[src/rtl/return_addr_stack_pkg.sv]
// Shared types and constants for the return address stack.
package ras_pkg;

  localparam int RAS_DEPTH_DEFAULT = 8;
  localparam int RAS_WIDTH_DEFAULT = 32;
  localparam logic [1:0] ALIGN_MASK = 2'b11;

  typedef logic [RAS_WIDTH_DEFAULT-1:0] addr_t;

endpackage

[src/rtl/return_addr_stack.sv]
// Circular return address stack with overflow/underflow/error pulses.
// Optional alignment check on pushes enabled by defining RAS_ALIGN_CHECK_EN.
module return_addr_stack
  import ras_pkg::*;
#(
  parameter int DEPTH = RAS_DEPTH_DEFAULT,
  parameter int WIDTH = RAS_WIDTH_DEFAULT
) (
  input  logic                       CLK,
  input  logic                       RST,
  input  logic                       FLUSH,
  input  logic                       PUSH,
  input  logic [WIDTH-1:0]           PUSH_ADDR,
  input  logic                       POP,
  output logic [WIDTH-1:0]           TOP_ADDR,
  output logic                       TOP_VALID,
  output logic [$clog2(DEPTH):0]     COUNT,
  output logic                       OVERFLOW,
  output logic                       UNDERFLOW,
  output logic                       ERR
);

  localparam int PW = $clog2(DEPTH);
  localparam int CW = PW + 1;
  localparam logic [CW-1:0] FULL = CW'(DEPTH);

  logic [WIDTH-1:0] mem [DEPTH];
  logic [PW-1:0]    tp, tp_n, tp_inc, tp_dec, wr_idx;
  logic [CW-1:0]    cnt, cnt_n;
  logic             wr_en, ovf_n, udf_n, err_n;
  logic             push_ok, bad_push;

`ifdef RAS_ALIGN_CHECK_EN
  assign bad_push = PUSH && ((PUSH_ADDR[1:0] & ALIGN_MASK) != 2'b00);
`else
  assign bad_push = 1'b0;
`endif
  assign push_ok = PUSH && !bad_push;

  assign tp_inc = tp + 1'b1;
  assign tp_dec = tp - 1'b1;

  always_comb begin
    tp_n   = tp;
    cnt_n  = cnt;
    wr_en  = 1'b0;
    wr_idx = tp;
    ovf_n  = 1'b0;
    udf_n  = 1'b0;
    err_n  = 1'b0;
    if (FLUSH) begin
      tp_n  = '0;
      cnt_n = '0;
    end else begin
      err_n = bad_push;
      if (push_ok && POP && cnt != '0) begin
        // replace in place: a return immediately followed by a call
        wr_en = 1'b1;
      end else if (push_ok) begin
        tp_n   = tp_inc;
        wr_idx = tp_inc;
        wr_en  = 1'b1;
        if (cnt == FULL) ovf_n = 1'b1;
        else             cnt_n = cnt + 1'b1;
      end else if (POP) begin
        if (cnt != '0) begin
          tp_n  = tp_dec;
          cnt_n = cnt - 1'b1;
        end else begin
          udf_n = 1'b1;
        end
      end
    end
  end

  always_ff @(posedge CLK or posedge RST) begin
    if (RST) begin
      tp        <= '0;
      cnt       <= '0;
      OVERFLOW  <= 1'b0;
      UNDERFLOW <= 1'b0;
      ERR       <= 1'b0;
    end else begin
      tp        <= tp_n;
      cnt       <= cnt_n;
      OVERFLOW  <= ovf_n;
      UNDERFLOW <= udf_n;
      ERR       <= err_n;
    end
  end

  // storage is not reset; writes are suppressed while reset is held
  always_ff @(posedge CLK) begin
    if (wr_en && !RST) mem[wr_idx] <= PUSH_ADDR;
  end

  assign TOP_ADDR  = mem[tp];
  assign COUNT     = cnt;
  assign TOP_VALID = (cnt != '0);

endmodule

[config.mk]
export PLATFORM = ihp-sg13g2
export DESIGN_NAME = return_addr_stack
export DESIGN_NICKNAME = d
export VERILOG_FILES = /design/src/rtl/return_addr_stack_pkg.sv /design/src/rtl/return_addr_stack.sv
export SDC_FILE = /design/constraint.sdc
export NUM_CORES = 1
export LEC_CHECK = 0
export ABC_AREA = 0
export BUFFER_PORTS_ARGS = -buffer_cell sg13g2_buf_2
export CAP_MARGIN = 10
export CORE_UTILIZATION = 54
export CTS_CLUSTER_DIAMETER = 50
export DETAILED_ROUTE_END_ITERATION = 8
export GPL_ROUTABILITY_DRIVEN = 0
export PLACE_DENSITY = 0.74
export SYNTH_ARGS = -nofsm -noshare
export SYNTH_HDL_FRONTEND = slang
export SYNTH_SLANG_ARGS = --single-unit
[constraint.sdc]
create_clock -name CLK -period 2.4 [get_ports CLK]
set_clock_uncertainty 0.1 [all_clocks]
set_input_delay 0.48 -clock CLK [delete_from_list [all_inputs] [get_ports CLK]]
set_output_delay 0.48 -clock CLK [all_outputs]
set_load 0.05 [all_outputs]
-- Word level (Yosys, flattened, before mapping)
Memory sizes are Yosys's and may differ from the RTL's.
Index checks and enable logic that the tools add are counted.
Widths: inputs -> output; s select.
- mux-type cells: 28
- reductions and logical operators: 9
- add/subtract/negate cells: 4
- eq/ne operators: 3
- operators with widths (cell ; count):
    $mux 3 ; 8
    $mux 4 ; 6
    $mux 1 ; 14
    $reduce_bool 3->1 ; 2
    $add 4x1->4 const B ; 1
    $eq 4x4->1 const B ; 1
    $reduce_and 4->1 ; 1
    $reduce_bool 4->1 ; 1
    $sub 4x1->4 const B ; 1
    $add 3x1->3 const B ; 1
    $logic_and 1x1->1 ; 3
    $ne 3x3->1 const B ; 1
    $reduce_and 3->1 ; 1
    $sub 3x1->3 const B ; 1
    $ne 2x2->1 const B ; 1
    $logic_not 1->1 ; 1
- flip-flop bits (word level): 9
- bits of input ports: 37
- memories kept: 1
- memory bits (writable): 256
- output and inout bits: 40
- memories (name ; words ; width ; rd ports ; clocked after memory_dff ; wr ports ; line ; source):
    mem ; 8 ; 32 ; 1 ; 0 ; 1 ; return_addr_stack.sv:27 ; logic [WIDTH-1:0] mem [DEPTH];

-- Depth between registers and ports, before layout
Gate-level depths: netlist (run 1).
- depth in word-level cells: 7
- mapped depth: 10

-- Least setup slack after synthesis (run 1)
OpenSTA, ideal clock, no wires.
- path kind: flip-flop to output port
- start point: reg tp[2]
- end point: out TOP_ADDR[11]
- path buffers: 3
- stages on the path, launching flop included: 6
- data arrival time: 1.323 ns
- data required time: 1.820 ns
- setup slack: 0.497 ns
- cells stage by stage: dfrbpq_1 -> buf_1 -> buf_2 -> buf_1 -> mux4_1 -> mux2_1
- longest elaborated chain between the ends: 1
- ends and longest elaborated chain (what ; line ; source):
    start: declaration ; return_addr_stack.sv:28 ; logic [PW-1:0] tp, tp_n, tp_inc, tp_dec, wr_idx;
    start signal: assignment ; return_addr_stack.sv:84 ; tp <= tp_n;
    $mem_v2 8x32 ; n/a ;
    end: declaration ; return_addr_stack.sv:15 ; output logic [WIDTH-1:0] TOP_ADDR,
Every way passes these cells.

-- Worst setup path in the final report (run 1)
- start point: reg tp[2]
- end point: out TOP_ADDR[14]
Same word-level chain as after synthesis.

==> results.py, run 1 <==
metrics = {
    "outcome": {
        "status": "finished clean",
    },
    "critical_path": {
        "crit_cells": 5,
        "cp.arrival_ns": 1.68,
        "start_kind": "flop",
        "crit_top_cell": "buf_2",
        "cp_num_buf_inv": 3,
        "path_cells": "buf_4 -> buf_2 -> mux4_1 -> mux2_1 -> buf_2",
        "crit_type": "reg2out",
        "end_kind": "primary output",
        "r2r_setup_slack_ns": 0.44,
        "cp_max_fo": 8,
        "cp.required_ns": 1.82,
        "path_delay_family": "buffers and inverters",
        "critPathMaxStageDelay_ns": 0.35,
        "r2r_cells": 7,
        "slowest_stage": "dfrbpq_1",
        "reg2reg_to": "mem[1][16]",
        "setup.worst_path.end": "TOP_ADDR[14]",
        "setup.worst_path.start": "tp[2]",
        "reg2reg_from": "COUNT[0]",
    },
    "floorplanning": {
        "nWellTaps": 0,
        "dieArea_um2": 65900,
        "die_x_um": 257,
        "design.portCount": 77,
        "rows": 58,
        "die_y_um": 257,
        "initial_core_util_pct": 54.7,
        "core_um2": 48500,
    },
    "clock_network": {
        "clock-sinks": 265,
        "cts_tree": "done",
        "cts_hold_buf": 0,
        "clock_latency_ns": 0.32,
        "numCtsBuffers": 51,
        "clockBufferDepth": 3,
        "cts_root_buffer": "buf_8",
        "clkTransAtPathRegs_ns": 0.03,
        "htree_levels": 3,
    },
    "sta": {
        "finalMaxSlewViolations": 0,
        "drv_fanout": 0,
        "period_share_pct": 94.2,
        "setup_violations": 0,
        "maxSlewHeadroom_pct": 79.2,
        "worstMarginPinSlew_ns": 0.521,
        "whs_ns": 0.214,
        "fin_crit_ns": 2.26,
        "rsz0062_at_grt": "no",
        "fin_tns_setup_ns": 0,
        "finalHoldViolCount": 0,
        "fmax_mhz": 442,
        "layout_setup_ws_ns": 0.140,
    },
    "place": {
        "placed_area_um2": 29000,
        "dpl.cell_count": 1651,
        "portBuffers": 75,
        "dp_slack_ns": 0.345,
        "dp_hpwl_um": 37300,
    },
    "logic_synthesis": {
        "synthesis.area_um2": 26600,
        "synth_area_leaders": "dfrbpq_1, mux2_1, mux4_1",
        "synth_warnings": 1,
        "synthCells": 1270,
        "synthDistinctLibCells": 32,
        "ys_seq_area_share_pct": 48.9,
        "yosys_register_bits": 265,
        "synthFlopType": "dfrbpq_1",
        "synth.top_cell.area_share_pct": 48.9,
        "synth.largest_area_cell": "dfrbpq_1",
        "syn_area_per_cell_um2": 20.9,
    },
    "grt": {
        "grt_max_degree": 9,
        "grt_pass1_wl_um": 78700,
        "grt_remaining_overflow": 0,
        "antenna_found_initial": 0,
        "track_usage_pct": 9.96,
        "grt_pass1_vias": 11200,
    },
    "drt": {
        "num_vias": 11100,
        "route.detailed.drc": 0,
        "antenna_left": 0,
        "routed_wl_um": 50000,
        "drt_first_pass_iters": 5,
        "wire_per_inst_um": 28.8,
        "dr.first_iter.drc_count": 802,
        "via_per_inst": 6.38,
    },
    "run": {
        "cap_violations": 0,
    },
    "power_and_ir_drop": {
        "p_clk_share_pct": 31.1,
        "switchingPower_mw": 3.67,
        "max-vdd-ir-drop_mv": 7.59,
        "power.share.switching_pct": 21.9,
        "p_leak_nw": 1280,
        "seq_power_share_pct": 50.5,
        "p_int_mw": 13.1,
        "p_comb_share_pct": 18.4,
        "power_density_nw_per_um2": 527,
    },
    "finish": {
        "areaGrowthSynthToFinish_pct": 19.8,
        "finalNonFillerCells": 1732,
        "antenna_cells": 0,
        "drive_above_1_share_pct": 11.1,
        "nNetsFinal": 1741,
        "final_cell_area_um2": 31800,
    },
    "min_path": {
        "hp-class": "reg2reg",
    },
}
metrics by stage:
stage | util (%) | power [mW]
finish | 65.6 | 16.8
global route | 65.6 | 17.3
CTS | 65.6 | 16.8
detailed placement | 59.7 | 11.6
global placement | 59.7 | 11.5
floorplan | - | 10.7
repair_timing:
item	4_1_cts	5_1_grt
setup buffers	0	0
resized for setup	0	2
setup endpoints to repair	0	8
area by class of cell:
type                       count  area, um2
tie                          257       1870
sequential                   265      13000
clock buffer                  66       2730
multi-input combinational    839      11700
timing repair buffer         288       2410
inverter                       2       10.9
clock inverter                15        109
fill                        2209      16700
cells in the final DEF (no fill, tap or decap), drive strengths merged, types with 6 or more instances in the layout:
cell type	instances
o21ai	70
nand3	67
nor2b	7
nand2b	34
tiehi	256
mux4	64
nor3	74
buf	354
dfrbpq	265
nand3b	7
nand2	70
nand4	128
nor2	6
inv	17
mux2	225
and2	68
registers in the layout, summed over array words and instances (netlist names):
signal,count
mem,256
COUNT,4
tp,3
OVERFLOW,1
UNDERFLOW,1
routing by layer:
metal   vias to the layer above  wire, um  GRT usage (%)  part of all wire [%]
Metal1                     5588         -              -                     -
Metal2                     5003     26100           25.3                    52
Metal3                      449     21100           15.3                    42
Metal4                       12      2640          0.237                   5.3
Metal5                        -        40              0                 0.080
cells in the mapped netlist (2+ instances only):
library cell    n
nand3_1        67
mux4_1         64
mux2_1        225
nor3_1         74
buf_1         113
nor2_1          6
a221oi_1        2
nand2_1        70
or2_1           2
inv_1           2
xor2_1          2
buf_16         13
a22oi_1         2
dfrbpq_1      265
nand3b_1        7
o21ai_1        70
buf_8           8
a21oi_1         3
and3_1          3
nand4_1       128
and2_1         67
buf_2          28
a21oi_2         2
nor2b_1         6
nand2b_1       34
logic make-up (layout without fill, tap and decap cells):
logic type / after synthesis / in the layout / share of synthesized area (%)
compound gates: 80 / 80 / 2.84
xor+xnor: 3 / 3 / 0.164
buf+inv: 164 / 371 / 7.02
flops: 265 / 265 / 48.9
mux: 289 / 289 / 24.6
other cells: 2 / 257 / 0.0547
simple gates: 467 / 467 / 16.5
worst min path at each step:
stage	to	from	depth (start not counted)
final	mem[3][24]	mem[3][24]	1
after CTS	mem[3][18]	mem[3][18]	1
after detailed placement	mem[0][8]	mem[0][8]	1
after global routing	mem[5][28]	PUSH_ADDR[28]	2
after global placement	mem[3][12]	mem[3][12]	1
after floorplan	mem[3][10]	mem[3][10]	1
worst reg2reg max path, stage delays in order, from the launching register on:
cell      delay, ns
dfrbpq_1       0.23
or4_1          0.31
and2_2         0.18
xnor2_1        0.22
nand3b_1       0.19
buf_2          0.19
buf_1          0.24
mux2_1         0.19
power by group through the flow:
stage                     clock, mW  combinational [mW]  sequential (mW)
after CTS                      5.22                3.10             8.48
final                          5.21                3.08             8.47
after global routing           5.39                3.34             8.59
after global placement            0                3.00             8.48
after floorplan                   0                2.46             8.25
after detailed placement          0                3.06             8.53
Note: power is estimated with default switching activity, not from simulation.
==> run 2: changes to the inputs <==
--- a/config.mk
+++ b/config.mk
@@ -5,14 +5,14 @@
 export SDC_FILE = /design/constraint.sdc
 export NUM_CORES = 1
 export LEC_CHECK = 0
-export ABC_AREA = 0
+export ABC_AREA = 1
 export BUFFER_PORTS_ARGS = -buffer_cell sg13g2_buf_2
 export CAP_MARGIN = 10
 export CORE_UTILIZATION = 54
 export CTS_CLUSTER_DIAMETER = 50
 export DETAILED_ROUTE_END_ITERATION = 8
 export GPL_ROUTABILITY_DRIVEN = 0
-export PLACE_DENSITY = 0.74
+export PLACE_DENSITY = 0.73
 export SYNTH_ARGS = -nofsm -noshare
 export SYNTH_HDL_FRONTEND = slang
 export SYNTH_SLANG_ARGS = --single-unit
==> constraint.sdc (replaced) <==
create_clock -name CLK -period 2.5 [get_ports CLK]
set_clock_uncertainty 0.1 [all_clocks]
set_input_delay 0.5 -clock CLK [delete_from_list [all_inputs] [get_ports CLK]]
set_output_delay 0.5 -clock CLK [all_outputs]
set_load 0.05 [all_outputs]
==> run 2 against run 1 <==
  * Final cell count is 27% higher
  * Hold slack worse by 0.031 ns
  * Final area is 2.9% higher
  * Via count is 12% higher
  * Total power is 16% higher
  * Sequential share of layout area is 1.2 points lower
  * Sequential power is 7.1% higher
  * Critical endpoint unchanged
  * Largest power group unchanged
==> results.py, run 2 <==
metrics = {
    "outcome": {
        "status": "finished clean",
    },
    "grt": {
        "grt_pass1_wl_um": 88200,
        "grt_remaining_overflow": 0,
        "grt_max_degree": 9,
        "antenna_found_initial": 0,
        "track_usage_pct": 10.7,
        "grt_pass1_vias": 12800,
    },
    "critical_path": {
        "cp.required_ns": 1.90,
        "path_delay_family": "buffers and inverters",
        "r2r_setup_slack_ns": 0.46,
        "crit_cells": 7,
        "r2r_cells": 14,
        "cp_max_fo": 8,
        "crit_type": "reg2out",
        "cp_num_buf_inv": 3,
        "end_kind": "primary output",
        "path_cells": "nor2_1 -> inv_2 -> buf_1 -> a21oi_1 -> o21ai_1 -> nand3b_1 -> buf_2",
        "reg2reg_from": "COUNT[3]",
        "cp.arrival_ns": 1.72,
        "start_kind": "flop",
        "reg2reg_to": "mem[0][1]",
        "setup.worst_path.end": "TOP_ADDR[14]",
        "critPathMaxStageDelay_ns": 0.27,
        "slowest_stage": "dfrbpq_1",
        "setup.worst_path.start": "tp[0]",
    },
    "clock_network": {
        "cts_hold_buf": 0,
        "cts_root_buffer": "buf_8",
        "clock-sinks": 265,
        "clockBufferDepth": 3,
        "htree_levels": 3,
        "clkTransAtPathRegs_ns": 0.03,
        "cts_tree": "done",
        "clock_latency_ns": 0.31,
        "numCtsBuffers": 52,
    },
    "logic_synthesis": {
        "synth.top_cell.area_share_pct": 46.0,
        "synth_area_leaders": "dfrbpq_1, nand2_2, nand3_1",
        "synth.largest_area_cell": "dfrbpq_1",
        "ys_seq_area_share_pct": 46.0,
        "synthCells": 1749,
        "yosysMostFrequentCell": "nand2_2",
        "synth_warnings": 1,
        "syn_area_per_cell_um2": 16.1,
        "synth_common_cells": "nand2_2, nand3_1, dfrbpq_1, a21oi_1, o21ai_1",
        "yosys_register_bits": 265,
        "synthDistinctLibCells": 27,
        "synthFlopType": "dfrbpq_1",
        "synthesis.area_um2": 28200,
    },
    "power_and_ir_drop": {
        "max-vdd-ir-drop_mv": 21.8,
        "power.share.switching_pct": 28.9,
        "p_comb_share_pct": 27.4,
        "p_int_mw": 13.8,
        "seq_power_share_pct": 46.6,
        "power_density_nw_per_um2": 594,
        "switchingPower_mw": 5.62,
        "finalPower_mw": 19.5,
        "p_leak_nw": 1410,
        "p_clk_share_pct": 26.0,
    },
    "floorplanning": {
        "rows": 60,
        "nWellTaps": 0,
        "initial_core_util_pct": 54.6,
        "die_x_um": 264,
        "design.portCount": 77,
        "core_um2": 51700,
        "dieArea_um2": 69500,
        "die_y_um": 264,
    },
    "finish": {
        "regMostFlops": "mem",
        "antenna_cells": 0,
        "nNetsFinal": 2215,
        "drive_above_1_share_pct": 32.6,
        "multi_input_area_um2": 12200,
        "layout_common_cells": "nand2_2, nand3_1, dfrbpq_1",
        "nFillCells": 2648,
        "final_common_cell": "nand2_2",
        "areaGrowthSynthToFinish_pct": 15.9,
        "largest_reg_flops": 256,
        "area.sequential_um2": 13000,
    },
    "place": {
        "dp_hpwl_um": 41900,
        "portBuffers": 75,
    },
    "sta": {
        "maxSlewHeadroom_pct": 86.4,
        "rsz0062_at_grt": "no",
        "fin_tns_setup_ns": 0,
        "finalMaxSlewViolations": 0,
        "drv_fanout": 0,
        "finalHoldViolCount": 0,
        "fin_crit_ns": 2.32,
        "setup_violations": 0,
        "period_share_pct": 92.7,
        "fmax_mhz": 432,
        "worstMarginPinSlew_ns": 0.341,
    },
    "min_path": {
        "hp-class": "reg2reg",
    },
    "drt": {
        "route.detailed.drc": 0,
        "via_per_inst": 5.59,
        "drt_first_pass_iters": 5,
        "dr.first_iter.drc_count": 690,
        "num_vias": 12300,
        "antenna_left": 0,
        "wire_per_inst_um": 25.4,
        "routed_wl_um": 56100,
    },
    "run": {
        "cap_violations": 0,
    },
}
==> run 2: worst reg2reg max path: stages, from the launching register on <==
cell and delay (ns):
dfrbpq_1 0.23, nor2_1 0.11, nand2_2 0.09, nand2_2 0.07, buf_1 0.15, nand2_2 0.09, nand2_1 0.05, nand2_1 0.05
nor2b_1 0.21, buf_8 0.16, buf_8 0.08, nand2_2 0.20, buf_2 0.24, nand2_1 0.06, nand2_1 0.04
==> run 2: worst min path at each step <==
| stage | to | from | cells after the start | slack (ns) |
|---|---|---|---|---|
| finish | mem[2][16] | mem[2][16] | 2 | 0.18 |
| global route | mem[2][27] | mem[2][27] | 2 | 0.19 |
| CTS | mem[3][16] | mem[3][16] | 2 | 0.18 |
| detailed placement | mem[1][31] | mem[1][31] | 2 | 0.18 |
| global placement | mem[1][5] | mem[1][5] | 2 | 0.17 |
| floorplan | mem[2][0] | mem[2][0] | 2 | 0.16 |
==> run 2: logic make-up after synthesis <==
family,after synthesis,synth area share [%]
simple gates,1032,36.2
flops,265,46.0
buf+inv,237,10.9
compound gates,209,6.72
xor+xnor,4,0.206
other cells,2,0.0514
==> run 2: per-layer routing <==
layer | routed length (um) | part of all wire (%) | track usage [%] | vias up
Metal3 | 24100 | 43 | 16.8 | 237
Metal2 | 30500 | 54 | 26.9 | 5602
Metal4 | 1390 | 2.5 | 0.105 | 2
Metal5 | 18 | 0.032 | 0 | -
Metal1 | - | - | - | 6494
==> run 2: power groups by stage <==
stage | sequential (mW) | combinational, mW | clock, mW
finish | 9.07 | 5.33 | 5.06
global route | 9.20 | 5.89 | 5.25
CTS | 9.07 | 5.35 | 5.08
detailed placement | 9.11 | 5.31 | 0
global placement | 9.06 | 5.20 | 0
floorplan | 8.94 | 4.25 | 0
==> run 2: area by class of cell <==
type | instances | area share, %
Clock buffer | 69 | 8.43
Clock inverter | 13 | 0.299
Inverter | 74 | 1.29
Multi-Input combinational cell | 1245 | 37.2
Sequential cell | 265 | 39.7
Tie cell | 257 | 5.70
Timing Repair Buffer | 283 | 7.45
==> run 2: per-stage QoR <==
stage          hold slack, ns  std cells  util, %  area [um2]  setup WS (ns)
6_report                0.183       2206     63.3       32700          0.183
5_1_grt                 0.192       2206     63.3       32700        0.00400
4_1_cts                 0.185       2206     63.3       32700         0.0137
3_5_place_dp            0.177       2124     57.8       29900          0.292
3_3_place_gp            0.174       2124     57.8       29900          0.323
2_1_floorplan           0.163       2004        -       30100          0.679
==> run 2: what timing repair did <==
item | CTS | global route
setup endpoints to repair | 4 | 27
gates resized for setup | 1 | 9
setup buffers | 0 | 0
gates cloned | 0 | 0
